`config.mk`:
```
export PLATFORM = asap7
export DESIGN_NAME = fft_out_reorder
export DESIGN_NICKNAME = d
export VERILOG_FILES = /design/src/rtl/fft_out_reorder.sv
export SDC_FILE = /design/constraint.sdc
export NUM_CORES = 1
export LEC_CHECK = 0
export ABC_AREA = 1
export BUFFER_PORTS_ARGS = -buffer_cell BUFx3_ASAP7_75t_R
export CAP_MARGIN = 20
export CORE_MARGIN = 1
export CORE_UTILIZATION = 40
export CORNER = BC
export DETAILED_ROUTE_END_ITERATION = 10
export PLACE_DENSITY = 0.6
export SETUP_SLACK_MARGIN = 5.0
export SLEW_MARGIN = 10
export SYNTH_ARGS = -nofsm -noshare
export SYNTH_HDL_FRONTEND = slang
export SYNTH_SLANG_ARGS = --single-unit
```
`constraint.sdc`:
```
# times in ps, capacitances in fF
create_clock -name clk -period 390 [get_ports clk]
set_input_delay 58.5 -clock clk [delete_from_list [all_inputs] [get_ports clk]]
set_output_delay 58.5 -clock clk [all_outputs]
set_load 1 [all_outputs]
```
`src/rtl/fft_out_reorder.sv`:
```
// fft_out_reorder: reorders the FFT core's bit-reversed output frames into
// natural index order using a two-bank ping-pong buffer, and re-emits them
// over a valid/ready handshake with a last-sample marker.
//
// Ports:
//   clk, rst_n         clock, synchronous active-low reset
//   in_valid/in_data   sample stream from the FFT core (bit-reversed order)
//   in_ready           write bank can accept a sample (combinational)
//   out_valid/out_data natural-order sample stream to the sink
//   out_last           marks the sample at index N-1
//   out_ready          sink accepts out_data
//   err_overflow       sticky: a sample was offered while in_ready was low
//   out_mag            re*re + im*im of out_data (only with FFT_OUT_MAG_EN)
//
// Build option: define FFT_OUT_MAG_EN to add the out_mag output.

module fft_out_reorder #(
    parameter int unsigned DW    = 34,
    parameter int unsigned LOG2N = 3
) (
    input  logic          clk,
    input  logic          rst_n,
    input  logic          in_valid,
    input  logic [DW-1:0] in_data,
    output logic          in_ready,
    output logic          out_valid,
    output logic [DW-1:0] out_data,
    output logic          out_last,
    input  logic          out_ready,
`ifdef FFT_OUT_MAG_EN
    output logic [DW-1:0] out_mag,
`endif
    output logic          err_overflow
);

    localparam int unsigned N  = 1 << LOG2N;
    localparam int unsigned HW = DW / 2;

    typedef enum logic {
        IDLE   = 1'b0,
        STREAM = 1'b1
    } state_t;

    // Bit-reverse a frame index.
    function automatic logic [LOG2N-1:0] bitrev(input logic [LOG2N-1:0] a);
        logic [LOG2N-1:0] r;
        r = '0;
        for (int i = 0; i < int'(LOG2N); i++) begin
            r[i] = a[int'(LOG2N) - 1 - i];
        end
        return r;
    endfunction

    logic [DW-1:0]    r_mem [2][N];

    logic             r_wr_bank;
    logic [LOG2N-1:0] r_wr_cnt;
    logic             r_rd_bank;
    logic [LOG2N-1:0] r_rd_cnt;
    logic [1:0]       r_full;
    logic             r_err;
    state_t           r_state;
    logic             r_out_valid;
    logic             r_out_last;
    logic [DW-1:0]    r_out_data;

    logic             w_in_ready;
    logic             w_wr_en;
    logic             w_wr_last;
    logic             w_load;
    logic             w_rd_last;
    logic             w_rd_free;
    logic [1:0]       w_full_nxt;
    logic [DW-1:0]    w_rd_data;
    state_t           w_state_nxt;
    logic             w_out_valid_nxt;
    logic             w_out_last_nxt;
    logic             w_rd_bank_nxt;
    logic [LOG2N-1:0] w_rd_cnt_nxt;

    assign w_in_ready = ~r_full[r_wr_bank];
    assign w_wr_en    = in_valid & w_in_ready;
    assign w_wr_last  = (r_wr_cnt == LOG2N'(N - 1));
    assign w_rd_last  = (r_rd_cnt == LOG2N'(N - 1));
    assign w_load     = r_full[r_rd_bank] & (~r_out_valid | out_ready);
    assign w_rd_data  = r_mem[r_rd_bank][r_rd_cnt];

    // Buffer storage: write in bit-reversed position so reads run linearly.
    always_ff @(posedge clk) begin
        if (w_wr_en) begin
            r_mem[r_wr_bank][bitrev(r_wr_cnt)] <= in_data;
        end
    end

    // Full flags: a fill and a free in the same cycle always target different banks.
    always_comb begin
        w_full_nxt = r_full;
        if (w_wr_en && w_wr_last) begin
            w_full_nxt[r_wr_bank] = 1'b1;
        end
        if (w_rd_free) begin
            w_full_nxt[r_rd_bank] = 1'b0;
        end
    end

    // Write side: counter, bank select, overflow flag.
    always_ff @(posedge clk) begin
        if (!rst_n) begin
            r_wr_bank <= 1'b0;
            r_wr_cnt  <= '0;
            r_full    <= '0;
            r_err     <= 1'b0;
        end else begin
            r_full <= w_full_nxt;
            if (w_wr_en) begin
                r_wr_cnt <= r_wr_cnt + LOG2N'(1);
                if (w_wr_last) begin
                    r_wr_bank <= ~r_wr_bank;
                end
            end
            if (in_valid && !w_in_ready) begin
                r_err <= 1'b1;
            end
        end
    end

    // Read FSM next-state and output-register next values.
    always_comb begin
        w_state_nxt     = r_state;
        w_out_valid_nxt = r_out_valid;
        w_out_last_nxt  = r_out_last;
        w_rd_bank_nxt   = r_rd_bank;
        w_rd_cnt_nxt    = r_rd_cnt;
        w_rd_free       = 1'b0;

        if (w_load) begin
            w_out_valid_nxt = 1'b1;
            w_out_last_nxt  = w_rd_last;
            w_rd_cnt_nxt    = r_rd_cnt + LOG2N'(1);
            if (w_rd_last) begin
                w_rd_bank_nxt = ~r_rd_bank;
                w_rd_free     = 1'b1;
            end
        end else if (out_ready) begin
            w_out_valid_nxt = 1'b0;
            w_out_last_nxt  = 1'b0;
        end

        case (r_state)
            IDLE: begin
                if (w_load) begin
                    w_state_nxt = STREAM;
                end
            end
            STREAM: begin
                // Stay streaming if the other bank is (or is becoming) full.
                if (w_load && w_rd_last) begin
                    w_state_nxt = w_full_nxt[~r_rd_bank] ? STREAM : IDLE;
                end
            end
            default: w_state_nxt = IDLE;
        endcase
    end

    // Read side registers.
    always_ff @(posedge clk) begin
        if (!rst_n) begin
            r_state     <= IDLE;
            r_rd_bank   <= 1'b0;
            r_rd_cnt    <= '0;
            r_out_valid <= 1'b0;
            r_out_last  <= 1'b0;
            r_out_data  <= '0;
        end else begin
            r_state     <= w_state_nxt;
            r_rd_bank   <= w_rd_bank_nxt;
            r_rd_cnt    <= w_rd_cnt_nxt;
            r_out_valid <= w_out_valid_nxt;
            r_out_last  <= w_out_last_nxt;
            if (w_load) begin
                r_out_data <= w_rd_data;
            end
        end
    end

`ifdef FFT_OUT_MAG_EN
    logic signed [HW-1:0]   w_re;
    logic signed [HW-1:0]   w_im;
    logic signed [2*HW-1:0] w_re_sq;
    logic signed [2*HW-1:0] w_im_sq;
    logic [DW-1:0]          w_mag;
    logic [DW-1:0]          r_out_mag;

    // Squares are non-negative, so summing them unsigned at full width is exact.
    assign w_re    = w_rd_data[DW-1:HW];
    assign w_im    = w_rd_data[HW-1:0];
    assign w_re_sq = w_re * w_re;
    assign w_im_sq = w_im * w_im;
    assign w_mag   = DW'($unsigned(w_re_sq)) + DW'($unsigned(w_im_sq));

    // Magnitude register follows the same load/hold rule as out_data.
    always_ff @(posedge clk) begin
        if (!rst_n) begin
            r_out_mag <= '0;
        end else if (w_load) begin
            r_out_mag <= w_mag;
        end
    end

    assign out_mag = r_out_mag;
`endif

    assign in_ready     = w_in_ready;
    assign out_valid    = r_out_valid;
    assign out_data     = r_out_data;
    assign out_last     = r_out_last;
    assign err_overflow = r_err;

endmodule
```
---- Word level (Yosys, flattened, before mapping) ----
Memories as Yosys holds them, arrays and structs flattened. A register that Yosys moved wholly into a read port is not among the register bits.
Cells that the tools add are included.
storage, ports and cells
  bits in registers ....................... 47
  latch bits .............................. 0
  RAM bits ................................ 544
  ROM bits ................................ 0
  bits of input ports ..................... 38
  output and inout bits ................... 38
  logic and storage cells ................. 65
  memories kept ........................... 1
operators by class
  $add $sub $neg .......................... 2
  $mul .................................... 0
  div/mod/pow operators ................... 0
  $lt $le $gt $ge ......................... 7
  equality and inequality tests ........... 2
  shift operators ......................... 0
  multiplexer cells ....................... 24
  bitwise operators ....................... 12
  reductions and logical operators ........ 8
memory list
  name   depth  width  rd ports  clocked after Yosys merged registers in  wr ports  line  text
  r_mem  2      272    1         1                                        1         54    logic [DW-1:0] r_mem [2][N];
operator list
  kind                   count
  $mux W272              1
  $bmux W34 S3           1
  $demux W34 S3          1
  $mux W34               3
  $mux W1                14
  $ge A4 B4 Y1 const B   2
  $not A3 Y4             2
  $add A3 B1 Y3 const B  2
  $eq A3 B3 Y1 const B   2
  $logic_and A1 B1 Y1    5
  $lt A1 B2 Y1 const B   2
  $lt A4 B1 Y1 const B   1
  $mux W2                2
  $not A1 Y1             4
  $reduce_and A2 Y1      2
  $and A1 B1 Y1          2
  $and A2 B2 Y2          1
  $demux W1 S1           2
  $ge A1 B1 Y1 const B   2
  $not A2 Y2             1
  $or A2 B2 Y2           1
  $reduce_bool A2 Y1     1
  $or A1 B1 Y1           1

---- Longest topological paths before layout ----
Gate-level depths: netlist of run 1.
  word-level depth ........................ 8
  gate-level depth with buffers ........... 11
  depth with buffers taken out ............ 8

---- Worst setup path after synthesis of run 1 ----
Ideal clock, no wire load.
  path type ............................... reg2reg
  start ................................... register r_wr_bank
  end ..................................... memory r_mem[0][149] (netlist name)
  library setup time ...................... 15.4 ps
  arrival time ............................ 212.1 ps
  data required time ...................... 374.6 ps
  setup slack ............................. 162.6 ps
  cell stages (with the launch flop) ...... 11
  path buffers ............................ 4
  period minus slack after synthesis ...... 227.4 ps
  cell sequence ........................... DFFHQNx1 -> BUFx3 -> INVx2 -> AOI21x1 -> NOR2x1 -> BUFx6f -> NAND3x2 -> BUFx3 -> BUFx3 -> NOR3x1 -> NOR2x1
on the way
  longest elaborated chain between the ends .. 6
RTL lines
  element                                     line  text
  start: declaration                          56    logic r_wr_bank;
  start signal: assignment                    118   r_wr_bank <= ~r_wr_bank;
  $mux W1 (implied by the code) (2 in a row)  81    assign w_in_ready = ~r_full[r_wr_bank];
  $not A1 Y1                                  81
  $and A1 B1 Y1                               82    assign w_wr_en = in_valid & w_in_ready;
  $mux W1                                     90    if (w_wr_en) begin
  $mux W272 (implied by the code)             91    r_mem[r_wr_bank][bitrev(r_wr_cnt)] <= in_data;
  end: declaration                            54
Parallel ways exist; a longest one is shown, timed or not. The select of a mux whose other input is x is not followed.

---- Final worst setup path of run 1 ----
  start ................................... register r_wr_bank
  end ..................................... memory r_mem[1][206] (netlist name)
Same word-level chain as after synthesis.

==> results.sh, run 1 <==
export IMPL_outcome="finished, final reports clean"
export IMPL_post_synthesis_xor_xnor_area_fraction=0
export IMPL_worstHoldEndpoint="out_valid$_SDFFE_PN0P_"
export IMPL_combPwrFrac=0.204
export IMPL_layout_area_overhead_vs_synth_pct=2.25
export IMPL_critPathKind="register to register"
export IMPL_route_detailed_drc=0
export IMPL_tritoncts="done"
export IMPL_worst_skew_pair_late_latency_ps=75
export IMPL_clock_sinks=592
export IMPL_endpoints_failing_setup=0
export IMPL_post_synth_inst_count=4263
export IMPL_drtPass1Iterations=4
export IMPL_chip_width_um=38.6
export IMPL_cts_resized=0
export IMPL_max_cap_viol_count=0
export IMPL_r2r_setup_slack_ps=50
export IMPL_dr_total_vias=33100
export IMPL_cellLeakagePower_nw=314
export IMPL_viasPerCell=7.49
export IMPL_mostFrequentLayoutCells="NOR2x1_ASAP7_75t_R, INVx1_ASAP7_75t_R, AOI21x1_ASAP7_75t_R"
export IMPL_p_switching_w=0.00172
export IMPL_port_buffers=75
export IMPL_timing_slew_headroom=0.187
export IMPL_internal_portion_of_total_power_w=0.00433
export IMPL_clock_skew_final_ps=8.01
export IMPL_combined_area_of_the_multi_input_logic_cells_um2=304
export IMPL_reg2reg_from="r_wr_bank$_SDFFE_PN0P_"
export IMPL_gr_usage_all_layers=0.0914
export IMPL_reg2reg_depth=8
export IMPL_power_switching_share=0.284
export IMPL_drive_above_1_share=0.105
export IMPL_floorplan_rows=135
export IMPL_antenna_diode_count=0
export IMPL_dpl_hpwl_um=6610
export IMPL_hold_path_class="primary input to register"
export IMPL_ys_ff_latch=592
export IMPL_routed_wire_length_per_instance_um=2.57
export IMPL_yosys_area_share_adder=0
export IMPL_finalMaxSlewViolations=0
export IMPL_synth_simple_area_share=0.335
export IMPL_critical_path_peak_fanout=28
export IMPL_die_h_um=38.6
export IMPL_required_ps=456
export IMPL_post_synthesis_net_count=4301
export IMPL_fp_coreArea_um2=1330
export IMPL_synth_compound_area_share=0.234
export IMPL_hold_ws_ps=13.4
export IMPL_max_freq_mhz=2940
export IMPL_start_kind="register"
export IMPL_synth_lib_cells_used_distinct=24
export IMPL_grt_start_max_net_pins=94
export IMPL_worst_setup_path_end_kind="register"
export IMPL_rr_endpoint="r_mem[1][206]$_DFFE_PP_"
export IMPL_min_period_over_period=0.872
export IMPL_post_synth_cell_area_avg_um2=0.126
export IMPL_unrepaired_setup_endpoints_after_global_routing="no"
export IMPL_ios=76
export IMPL_finalWorstPathRequiredPeriod_ps=340
export IMPL_synth_yosys_seq_area_share=0.323
export IMPL_placed_cells_incl_taps=4359
export IMPL_layout_area_seq_um2=173
export IMPL_cts_root_buffer_cell="BUFx8_ASAP7_75t_R"
export IMPL_filler_cell_count=6411
export IMPL_stdcell_count=4423
export IMPL_vdd_ir_drop_worst_mv=4.25
export IMPL_sum_neg_setup_slack_ps=0
export IMPL_postRouteWirelength_um=11400
export IMPL_floorplan_initialDensity=0.402
export IMPL_clkSlewWorstSetupHoldPaths_ps=14
export IMPL_tightest_slew_ps=260
export IMPL_first_global_vias=29800
export IMPL_share_seq_of_total_power=0.486
export IMPL_dr_first_iter_drc_count=350
export IMPL_ctsHtreeMaxLevel=2
export IMPL_final_hold_viol_count=0
export IMPL_mostFrequentLayoutCell="NOR2x1_ASAP7_75t_R"
export IMPL_power_clock_fraction=0.310
export IMPL_synth_cell_area_um2=535
export IMPL_gr_total_overflow=0
export IMPL_synth_warning_count=1
export IMPL_power_density_cell_area_nw_per_um2=11100
export IMPL_routabilityCongestion=0.542
export IMPL_fp_dieArea_um2=1490
export IMPL_dominant_combinational_cell_family_by_area_after_synthesis="simple AND/OR/NAND/NOR gates"
export IMPL_number_of_nets_at_the_end_of_the_flow=4098
export IMPL_holdPathStages=3
export IMPL_ant_nets=0
export IMPL_numCtsBuffers=34
export IMPL_clk_path_buf_depth=3
export IMPL_worst_hold_startpoint="out_ready"
export IMPL_worst_endpoint_arrival_ps=406
export IMPL_grt_pass1_wl_um=17200
cell type report:
type / count / area share
multi-input cells: 2656 / 0.556
inverters: 607 / 0.0494
repair buffers: 169 / 0.0337
clock buffers: 59 / 0.0264
well taps: 338 / 0.0180
flip-flops and latches: 592 / 0.316
clock inverters: 2 / 0.000320
critical path, stage by stage (launching register included):
cell and delay (ps):
DFFHQNx3_ASAP7_75t_R 57, AND2x2_ASAP7_75t_R 22, AOI21x1_ASAP7_75t_R 15, NOR2x1_ASAP7_75t_R 33, NAND3x2_ASAP7_75t_R 45, INVx3_ASAP7_75t_R 41
BUFx3_ASAP7_75t_R 50, AOI21x1_ASAP7_75t_R 15, NOR2x1_ASAP7_75t_R 10
cell usage after synthesis:
cell type | instances | share of area
NOR2x1_ASAP7_75t_R | 650 | 0.11
INVx1_ASAP7_75t_R | 595 | 0.049
DFFHQNx1_ASAP7_75t_R | 592 | 0.32
AOI21x1_ASAP7_75t_R | 588 | 0.13
NOR3x1_ASAP7_75t_R | 476 | 0.14
BUFx2_ASAP7_75t_R | 322 | 0.044
NAND2x1_ASAP7_75t_R | 315 | 0.052
OAI21x1_ASAP7_75t_R | 278 | 0.061
AND2x2_ASAP7_75t_R | 164 | 0.027
AOI211x1_ASAP7_75t_R | 118 | 0.039
BUFx3_ASAP7_75t_R | 64 | 0.010
AO21x1_ASAP7_75t_R | 35 | 0.0057
AND3x1_ASAP7_75t_R | 19 | 0.0031
BUFx4_ASAP7_75t_R | 14 | 0.0027
INVx2_ASAP7_75t_R | 10 | 0.0011
NAND3x2_ASAP7_75t_R | 7 | 0.0038
BUFx4f_ASAP7_75t_R | 5 | 0.0011
OA21x2_ASAP7_75t_R | 3 | 0.00057
BUFx5_ASAP7_75t_R | 2 | 0.00044
INVx3_ASAP7_75t_R | 2 | 0.00027
BUFx6f_ASAP7_75t_R | 1 | 0.00027
NAND2x2_ASAP7_75t_R | 1 | 0.00027
NOR2x2_ASAP7_75t_R | 1 | 0.00027
OR2x2_ASAP7_75t_R | 1 | 0.00016
power groups by stage:
stage               Sequential [W]  Combinational, W  Clock, W
finish                     0.00294           0.00123   0.00188
floorplan                  0.00301           0.00116         0
detailed placement         0.00302           0.00124         0
CTS                        0.00295           0.00124   0.00190
global placement           0.00302           0.00123         0
global route               0.00296           0.00131   0.00196
worst max-delay path by stage:
stage	cells past startpoint	startpoint	end
after floorplan	10	r_wr_bank$_SDFFE_PN0P_	r_mem[0][149]$_DFFE_PP_
after global placement	8	r_wr_bank$_SDFFE_PN0P_	r_mem[1][205]$_DFFE_PP_
after detailed placement	5	r_wr_bank$_SDFFE_PN0P_	r_mem[1][103]$_DFFE_PP_
after CTS	5	r_wr_bank$_SDFFE_PN0P_	r_mem[1][103]$_DFFE_PP_
after global routing	8	r_wr_bank$_SDFFE_PN0P_	r_mem[1][206]$_DFFE_PP_
final	8	r_wr_bank$_SDFFE_PN0P_	r_mem[1][206]$_DFFE_PP_
sequential cells by signal (all words and copies together), names as in the netlist, named ones only:
register,cells
r_wr_bank,1
r_rd_bank,1
r_rd_cnt,3
r_wr_cnt,3
r_mem,544
out_data,34
r_full,2
err_overflow,1
out_valid,1
out_last,1
timing repair:
item | in CTS | in global routing
setup buffers | 0 | 0
endpoints found under the hold margin | 8 | 0
endpoints found under the setup margin | 0 | 0
hold buffers | 1 | 0
stage by stage:
stage                      util  total power [W]  instance area, µm²  setup slack, ps
after CTS                 0.411          0.00609                 546             60.5
after global placement    0.400          0.00425                 532             63.9
after detailed placement  0.400          0.00426                 532             61.9
after floorplan               -          0.00417                 535              163
after global routing      0.411          0.00622                 547             36.4
final                     0.411          0.00606                 547             49.8
per-layer routing:
metal | GRT usage | up-vias | wire, µm
M7 | 0 | - | 0
M6 | 0 | 0 | 0
M5 | 0.0110 | 0 | 178
M4 | 0.0120 | 115 | 611
M3 | 0.194 | 1023 | 5710
M2 | 0.225 | 19000 | 4880
M1 | - | 13000 | -
cells by family (layout without fill, tap and decap cells):
kind of cell | count (synthesis) | in the layout
flip-flops | 592 | 592
AO/OA/AOI/OAI | 1022 | 1022
buffers and inverters | 1015 | 837
AND/OR/NAND/NOR | 1634 | 1634
Power figures use the tool's default switching activity.
==> run 2, diff against run 1 <==
--- a/config.mk
+++ b/config.mk
@@ -12,7 +12,7 @@
 export CORE_UTILIZATION = 40
 export CORNER = BC
 export DETAILED_ROUTE_END_ITERATION = 10
-export PLACE_DENSITY = 0.6
+export PLACE_DENSITY = 0.62
 export SETUP_SLACK_MARGIN = 5.0
 export SLEW_MARGIN = 10
 export SYNTH_ARGS = -nofsm -noshare
==> constraint.sdc (replaced) <==
# times in ps, capacitances in fF
create_clock -name clk -period 300 [get_ports clk]
set_input_delay 45 -clock clk [delete_from_list [all_inputs] [get_ports clk]]
set_output_delay 45 -clock clk [all_outputs]
set_load 1 [all_outputs]
==> run 2 against run 1 <==
- the flow now finishes with violations (slew limit, setup timing)
- clock skew is 0.27 ps lower
- utilization is 0.95 points higher
- worst setup slack worse by 68 ps
- via count is 0.46% higher
- first-iteration DRC count is 16% higher
- clock power is 42% higher
- power is 34% higher
- design area is 2.3% higher
- sequential share of layout area is 0.71 points lower
- critical path type unchanged
- hold slack worse by 6.4 ps
==> results.sh, run 2 (same netlist as run 1, synthesis figures left out) <==
export IMPL_outcome="finished, violations left"
export IMPL_failed_checks="slew limit, setup timing"
export IMPL_gr_total_overflow=0
export IMPL_wl_m3_um=5740
export IMPL_floorplan_initialDensity=0.402
export IMPL_critPathKind="register to register"
export IMPL_endpoints_failing_setup=21
export IMPL_layout_area_overhead_vs_synth_pct=4.62
export IMPL_min_period_over_period=1.06
export IMPL_cts_root_buffer_cell="BUFx8_ASAP7_75t_R"
export IMPL_routabilityCongestion=0.540
export IMPL_timing_slew_headroom=-0.236
export IMPL_largest_register_ff_count=544
export IMPL_die_h_um=38.6
export IMPL_drtPass1Iterations=3
export IMPL_tritoncts="done"
export IMPL_ios=76
export IMPL_max_freq_mhz=3150
export IMPL_grt_pass1_wl_um=17300
export IMPL_numCtsBuffers=35
export IMPL_placement_cell_area_um2=537
export IMPL_reg2reg_depth=5
export IMPL_fp_dieArea_um2=1490
export IMPL_mostFrequentLayoutCells="NOR2x1_ASAP7_75t_R, INVx1_ASAP7_75t_R, AOI21x1_ASAP7_75t_R"
export IMPL_tightest_slew_ps=396
export IMPL_timing_critical_path_slowest_stage_cell="DFFHQNx3_ASAP7_75t_R"
export IMPL_cellLeakagePower_nw=330
export IMPL_antenna_diode_count=0
export IMPL_critical_path_peak_fanout=92
export IMPL_final_hold_viol_count=0
export IMPL_worst_setup_path_end_kind="register"
export IMPL_floorplan_rows=135
export IMPL_gr_usage_all_layers=0.0915
export IMPL_mostFrequentLayoutCell="NOR2x1_ASAP7_75t_R"
export IMPL_unrepaired_setup_endpoints_after_global_routing="no"
export IMPL_power_density_cell_area_nw_per_um2=14500
export IMPL_viasPerCell=7.40
export IMPL_max_cap_viol_count=0
export IMPL_worst_skew_pair_late_latency_ps=78
export IMPL_reg2reg_from="r_wr_bank$_SDFFE_PN0P_"
export IMPL_r2r_setup_slack_ps=-18
export IMPL_post_route_cell_area_um2=560
export IMPL_chip_width_um=38.6
export IMPL_placement_setup_worst_slack_ps=29.9
export IMPL_dpl_hpwl_um=7030
export IMPL_routedLengthm2_um=4850
export IMPL_first_global_vias=29800
export IMPL_drive_above_1_share=0.122
export IMPL_hold_path_class="primary input to register"
export IMPL_finalWorstPathRequiredPeriod_ps=318
export IMPL_postCtsSetupBuffers=0
export IMPL_ant_nets=0
export IMPL_port_buffers=75
export IMPL_timing_critical_path_mode_cell="BUFx24_ASAP7_75t_R"
export IMPL_finalMaxSlewViolations=63
export IMPL_dr_first_iter_drc_count=407
export IMPL_clk_path_buf_depth=3
export IMPL_critical_path_cell_chain="INVx6, BUFx24, BUFx24, NOR3x1, NOR2x1"
export IMPL_required_ps=361
export IMPL_start_kind="register"
export IMPL_number_of_nets_at_the_end_of_the_flow=4167
export IMPL_top_register="r_mem"
export IMPL_worst_setup_path_startpoint="r_wr_bank$_SDFFE_PN0P_"
export IMPL_dr_total_vias=33300
export IMPL_vdd_ir_drop_worst_mv=6.89
export IMPL_clkSlewWorstSetupHoldPaths_ps=15
export IMPL_worst_slack_ps=-17.7
export IMPL_finish_utilization=0.421
export IMPL_setup_worst_path_end="r_mem[0][49]$_DFFE_PP_"
export IMPL_clock_sinks=592
export IMPL_worst_path_largest_cell_delay_ps=58
export IMPL_clock_skew_final_ps=7.74
export IMPL_fp_coreArea_um2=1330
export IMPL_worst_endpoint_arrival_ps=379
export IMPL_route_detailed_drc=0
export IMPL_grt_start_max_net_pins=159
export IMPL_wl_m4_um=674
export IMPL_rr_endpoint="r_mem[0][49]$_DFFE_PP_"
export IMPL_postRouteWirelength_um=11500
export IMPL_routed_wire_length_per_instance_um=2.55
export IMPL_ctsHtreeMaxLevel=2
run 2: cell types whose count changed in the layout (fill, tap and decap cells not counted), moves of 3 or more:
cell                delta
INVx3_ASAP7_75t_R      +3
BUFx12_ASAP7_75t_R     +5
NOR3x2_ASAP7_75t_R     +8
BUFx3_ASAP7_75t_R     +10
BUFx2_ASAP7_75t_R     +22
BUFx4f_ASAP7_75t_R     -5
BUFx24_ASAP7_75t_R     +9
NOR3x1_ASAP7_75t_R     -8
BUFx6f_ASAP7_75t_R    +21
run 2: stage by stage:
step                instances  total power [W]  hold WS [ps]  TNS (ps)
CTS                      4486          0.00816         0.161         0
global route             4494          0.00833          1.74         0
finish                   4494          0.00812          6.92      -188
global placement         4394          0.00553          43.1         0
detailed placement       4394          0.00555          43.1         0
floorplan                4263          0.00542          36.7         0
run 2: power by group:
group | leakage [nW] | switching, W | internal (W)
Sequential | 93.8 | 0.000185 | 0.00364
Clock | 16.3 | 0.00117 | 0.00150
Combinational | 220 | 0.000950 | 0.000677
run 2: what timing repair did:
action | in CTS | in global routing
hold buffers | 28 | 0
gates resized for setup | 0 | 12
endpoints found under the hold margin | 137 | 0
setup endpoints to repair | 0 | 63
run 2: worst min-delay path by stage:
stage                      startpoint                 endpoint  cells after the start
6_report                   in_data[6]   r_mem[1][74]$_DFFE_PP_                      3
5_1_grt                    in_data[2]   r_mem[0][36]$_DFFE_PP_                      3
4_1_cts                   in_data[13]  r_mem[0][115]$_DFFE_PP_                      3
3_5_place_dp   r_mem[0][30]$_DFFE_PP_   r_mem[0][30]$_DFFE_PP_                      2
3_3_place_gp   r_mem[0][30]$_DFFE_PP_   r_mem[0][30]$_DFFE_PP_                      2
2_1_floorplan    r_full[0]$_SDFF_PN0_     r_full[0]$_SDFF_PN0_                      1
run 2: layer usage:
metal	global-route usage	part of all wire
M7	0	0
M6	0	0
M5	0.0126	0.018
M4	0.0123	0.059
M3	0.193	0.50
M2	0.224	0.42
run 2: critical path, delay by kind of cell, from the launching register on:
| family | cells | cell delay [ps] |
|---|---|---|
| buf+inv | 3 | 64 |
| simple gates | 2 | 59 |
| flops | 1 | 58 |
run 2: area by class of cell:
cell class              count  area [µm²]
multi-input cells        2656         305
well taps                 338        9.86
clock inverters             8        1.04
inverters                 607        27.0
fillers                  6307         771
flip-flops and latches    592         173
repair buffers            237        28.0
clock buffers              56        15.7
==> run 3, diff against run 2 <==
--- a/config.mk
+++ b/config.mk
@@ -8,6 +8,7 @@
 export ABC_AREA = 1
 export BUFFER_PORTS_ARGS = -buffer_cell BUFx3_ASAP7_75t_R
 export CAP_MARGIN = 20
+export CORE_ASPECT_RATIO = 1.25
 export CORE_MARGIN = 1
 export CORE_UTILIZATION = 40
 export CORNER = BC
==> run 3 against run 2 <==
- power shrank 3.7%
- critical endpoint is now r_mem[0][76]$_DFFE_PP_
- via count is essentially flat
- critical path depth is the same
- largest cell class unchanged
- clock power shrank 11%
- non-clock buffer count grew 26
- the run still ends with slew limit, setup timing unresolved
==> results.sh, run 3 (same netlist as run 1, synthesis figures left out) <==
export IMPL_sum_neg_setup_slack_ps=-152
export IMPL_grt_start_max_net_pins=171
export IMPL_ctsHtreeMaxLevel=1
export IMPL_reg2reg_from="r_wr_bank$_SDFFE_PN0P_"
export IMPL_wl_m3_um=5920
export IMPL_ant_nets=0
export IMPL_outcome="finished, violations left"
export IMPL_die_h_um=42.9
export IMPL_power_clock_fraction=0.303
export IMPL_critical_path_cell_chain="INVx6, BUFx24, BUFx24, NOR3x1, NOR2x1"
export IMPL_start_kind="register"
export IMPL_top_register="r_mem"
export IMPL_antenna_diode_count=0
export IMPL_worst_skew_pair_late_latency_ps=82
export IMPL_numCtsBuffers=31
export IMPL_timing_slew_headroom=-0.185
export IMPL_routed_wire_length_per_instance_um=2.47
export IMPL_filler_cell_count=6389
export IMPL_finalMaxSlewViolations=35
export IMPL_timing_critical_path_slowest_stage_cell="DFFHQNx3_ASAP7_75t_R"
export IMPL_tightest_slew_ps=379
export IMPL_max_cap_viol_count=0
export IMPL_reg2reg_depth=5
export IMPL_route_detailed_drc=0
export IMPL_cts_root_buffer_cell="BUFx8_ASAP7_75t_R"
export IMPL_dr_total_vias=33300
export IMPL_clock_sinks=592
export IMPL_worst_hold_startpoint="in_data[26]"
export IMPL_vdd_ir_drop_worst_mv=12.2
export IMPL_postRouteWirelength_um=11300
export IMPL_mostFrequentLayoutCells="NOR2x1_ASAP7_75t_R, INVx1_ASAP7_75t_R, AOI21x1_ASAP7_75t_R"
export IMPL_drive_above_1_share=0.127
export IMPL_mostFrequentLayoutCell="NOR2x1_ASAP7_75t_R"
export IMPL_finish_utilization=0.420
export IMPL_chip_width_um=34.7
export IMPL_power_density_cell_area_nw_per_um2=14000
export IMPL_dr_first_iter_drc_count=355
export IMPL_worst_slack_ps=-15.5
export IMPL_wl_m4_um=596
export IMPL_critical_path_peak_fanout=93
export IMPL_gr_total_overflow=0
export IMPL_critPathKind="register to register"
export IMPL_first_global_vias=30600
export IMPL_timing_critical_path_mode_cell="BUFx24_ASAP7_75t_R"
export IMPL_failed_checks="slew limit, setup timing"
export IMPL_internal_portion_of_total_power_w=0.00557
export IMPL_min_period_over_period=1.05
export IMPL_power_switching_share=0.288
export IMPL_floorplan_initialDensity=0.402
export IMPL_port_buffers=75
export IMPL_clk_path_buf_depth=3
export IMPL_largest_register_ff_count=544
export IMPL_fp_coreArea_um2=1330
export IMPL_hold_path_class="primary input to register"
export IMPL_r2r_setup_slack_ps=-16
export IMPL_tritoncts="done"
export IMPL_dpl_hpwl_um=6880
export IMPL_floorplan_rows=151
export IMPL_final_hold_viol_count=0
export IMPL_combPwrFrac=0.208
export IMPL_number_of_nets_at_the_end_of_the_flow=4189
export IMPL_max_freq_mhz=3170
export IMPL_routabilityCongestion=0.541
export IMPL_rr_endpoint="r_mem[0][76]$_DFFE_PP_"
export IMPL_endpoints_failing_setup=32
export IMPL_cellLeakagePower_nw=328
export IMPL_gr_usage_all_layers=0.0898
export IMPL_required_ps=367
export IMPL_p_switching_w=0.00226
export IMPL_routedLengthm2_um=4600
export IMPL_share_seq_of_total_power=0.489
export IMPL_clock_skew_final_ps=10.1
export IMPL_grt_pass1_wl_um=17200
export IMPL_worstHoldEndpoint="r_mem[1][94]$_DFFE_PP_"
export IMPL_holdPathStages=4
export IMPL_layout_area_overhead_vs_synth_pct=4.56
export IMPL_worst_setup_path_end_kind="register"
export IMPL_viasPerCell=7.31
export IMPL_finalWorstPathRequiredPeriod_ps=316
export IMPL_drtPass1Iterations=3
export IMPL_clkSlewWorstSetupHoldPaths_ps=18
export IMPL_ios=76
export IMPL_worst_path_largest_cell_delay_ps=56
export IMPL_unrepaired_setup_endpoints_after_global_routing="yes"
export IMPL_fp_dieArea_um2=1490
export IMPL_worst_endpoint_arrival_ps=382
## run 3: cell count changes in the layout (fill, tap and decap cells not counted), sizes merged
| cell | delta |
|---|---|
| BUF | +22 |
| INV | -2 |
## run 3: worst max path at each step
| stage | slack, ps | start | endpoint |
|---|---|---|---|
| detailed placement | 26 | r_wr_bank$_SDFFE_PN0P_ | r_mem[0][37]$_DFFE_PP_ |
| floorplan | 73 | r_wr_bank$_SDFFE_PN0P_ | r_mem[0][149]$_DFFE_PP_ |
| finish | -16 | r_wr_bank$_SDFFE_PN0P_ | r_mem[0][76]$_DFFE_PP_ |
| global route | -2 | r_wr_bank$_SDFFE_PN0P_ | r_mem[1][26]$_DFFE_PP_ |
| global placement | 30 | r_wr_bank$_SDFFE_PN0P_ | r_mem[0][49]$_DFFE_PP_ |
| CTS | 24 | r_wr_bank$_SDFFE_PN0P_ | r_mem[0][39]$_DFFE_PP_ |
## run 3: layout make-up
cell class / instances / area (µm²) / share of cell area
clock inverter: 6 / 0.875 / 0.00156
multi-input combinational: 2656 / 305 / 0.546
tap: 378 / 11.0 / 0.0197
inverter: 607 / 27.0 / 0.0483
clock buffer: 52 / 13.2 / 0.0235
sequential: 592 / 173 / 0.309
timing repair buffer: 263 / 29.2 / 0.0521
## run 3: metal layers
| layer | vias to the layer above | track usage | part of all wire |
|---|---|---|---|
| M2 | 19000 | 0.217 | 0.41 |
| M7 | - | 0 | 0 |
| M1 | 13200 | - | - |
| M3 | 1012 | 0.197 | 0.53 |
| M4 | 105 | 0.00831 | 0.053 |
| M5 | 0 | 0.00948 | 0.012 |
| M6 | 0 | 0 | 0 |
## run 3: worst max-delay path: cells and delay by family, from the launching register on
family	cells	cell delay [ps]
DFF	1	56
buffers and inverters	3	64
and+or+nand+nor	2	58
## run 3: per-stage QoR
| stage | std cells | total power [W] | area [µm²] | hold slack (ps) | worst slack [ps] |
|---|---|---|---|---|---|
| 3_5_place_dp | 4445 | 0.00555 | 539 | 38.6 | 26.3 |
| 6_report | 4554 | 0.00782 | 559 | 8.78 | -15.5 |
| 5_1_grt | 4554 | 0.00804 | 559 | 2.95 | -2.10 |
| 3_3_place_gp | 4445 | 0.00554 | 539 | 38.5 | 29.6 |
| 2_1_floorplan | 4263 | 0.00542 | 535 | 36.7 | 72.6 |
| 4_1_cts | 4543 | 0.00786 | 556 | 1.25 | 24.3 |
## run 3: what timing repair did
| item | 4_1_cts | 5_1_grt |
|---|---|---|
| endpoints found under the hold margin | 501 | 0 |
| resized for setup | 0 | 11 |
| hold buffers | 40 | 0 |
| endpoints found under the setup margin | 0 | 130 |
| setup buffers | 0 | 5 |
## run 3: power groups by stage
stage | registers (W) | clock network [W] | logic [W]
final | 0.00382 | 0.00237 | 0.00163
after floorplan | 0.00391 | 0 | 0.00151
after global routing | 0.00384 | 0.00248 | 0.00173
after global placement | 0.00393 | 0 | 0.00160
after detailed placement | 0.00393 | 0 | 0.00162
after CTS | 0.00383 | 0.00240 | 0.00164
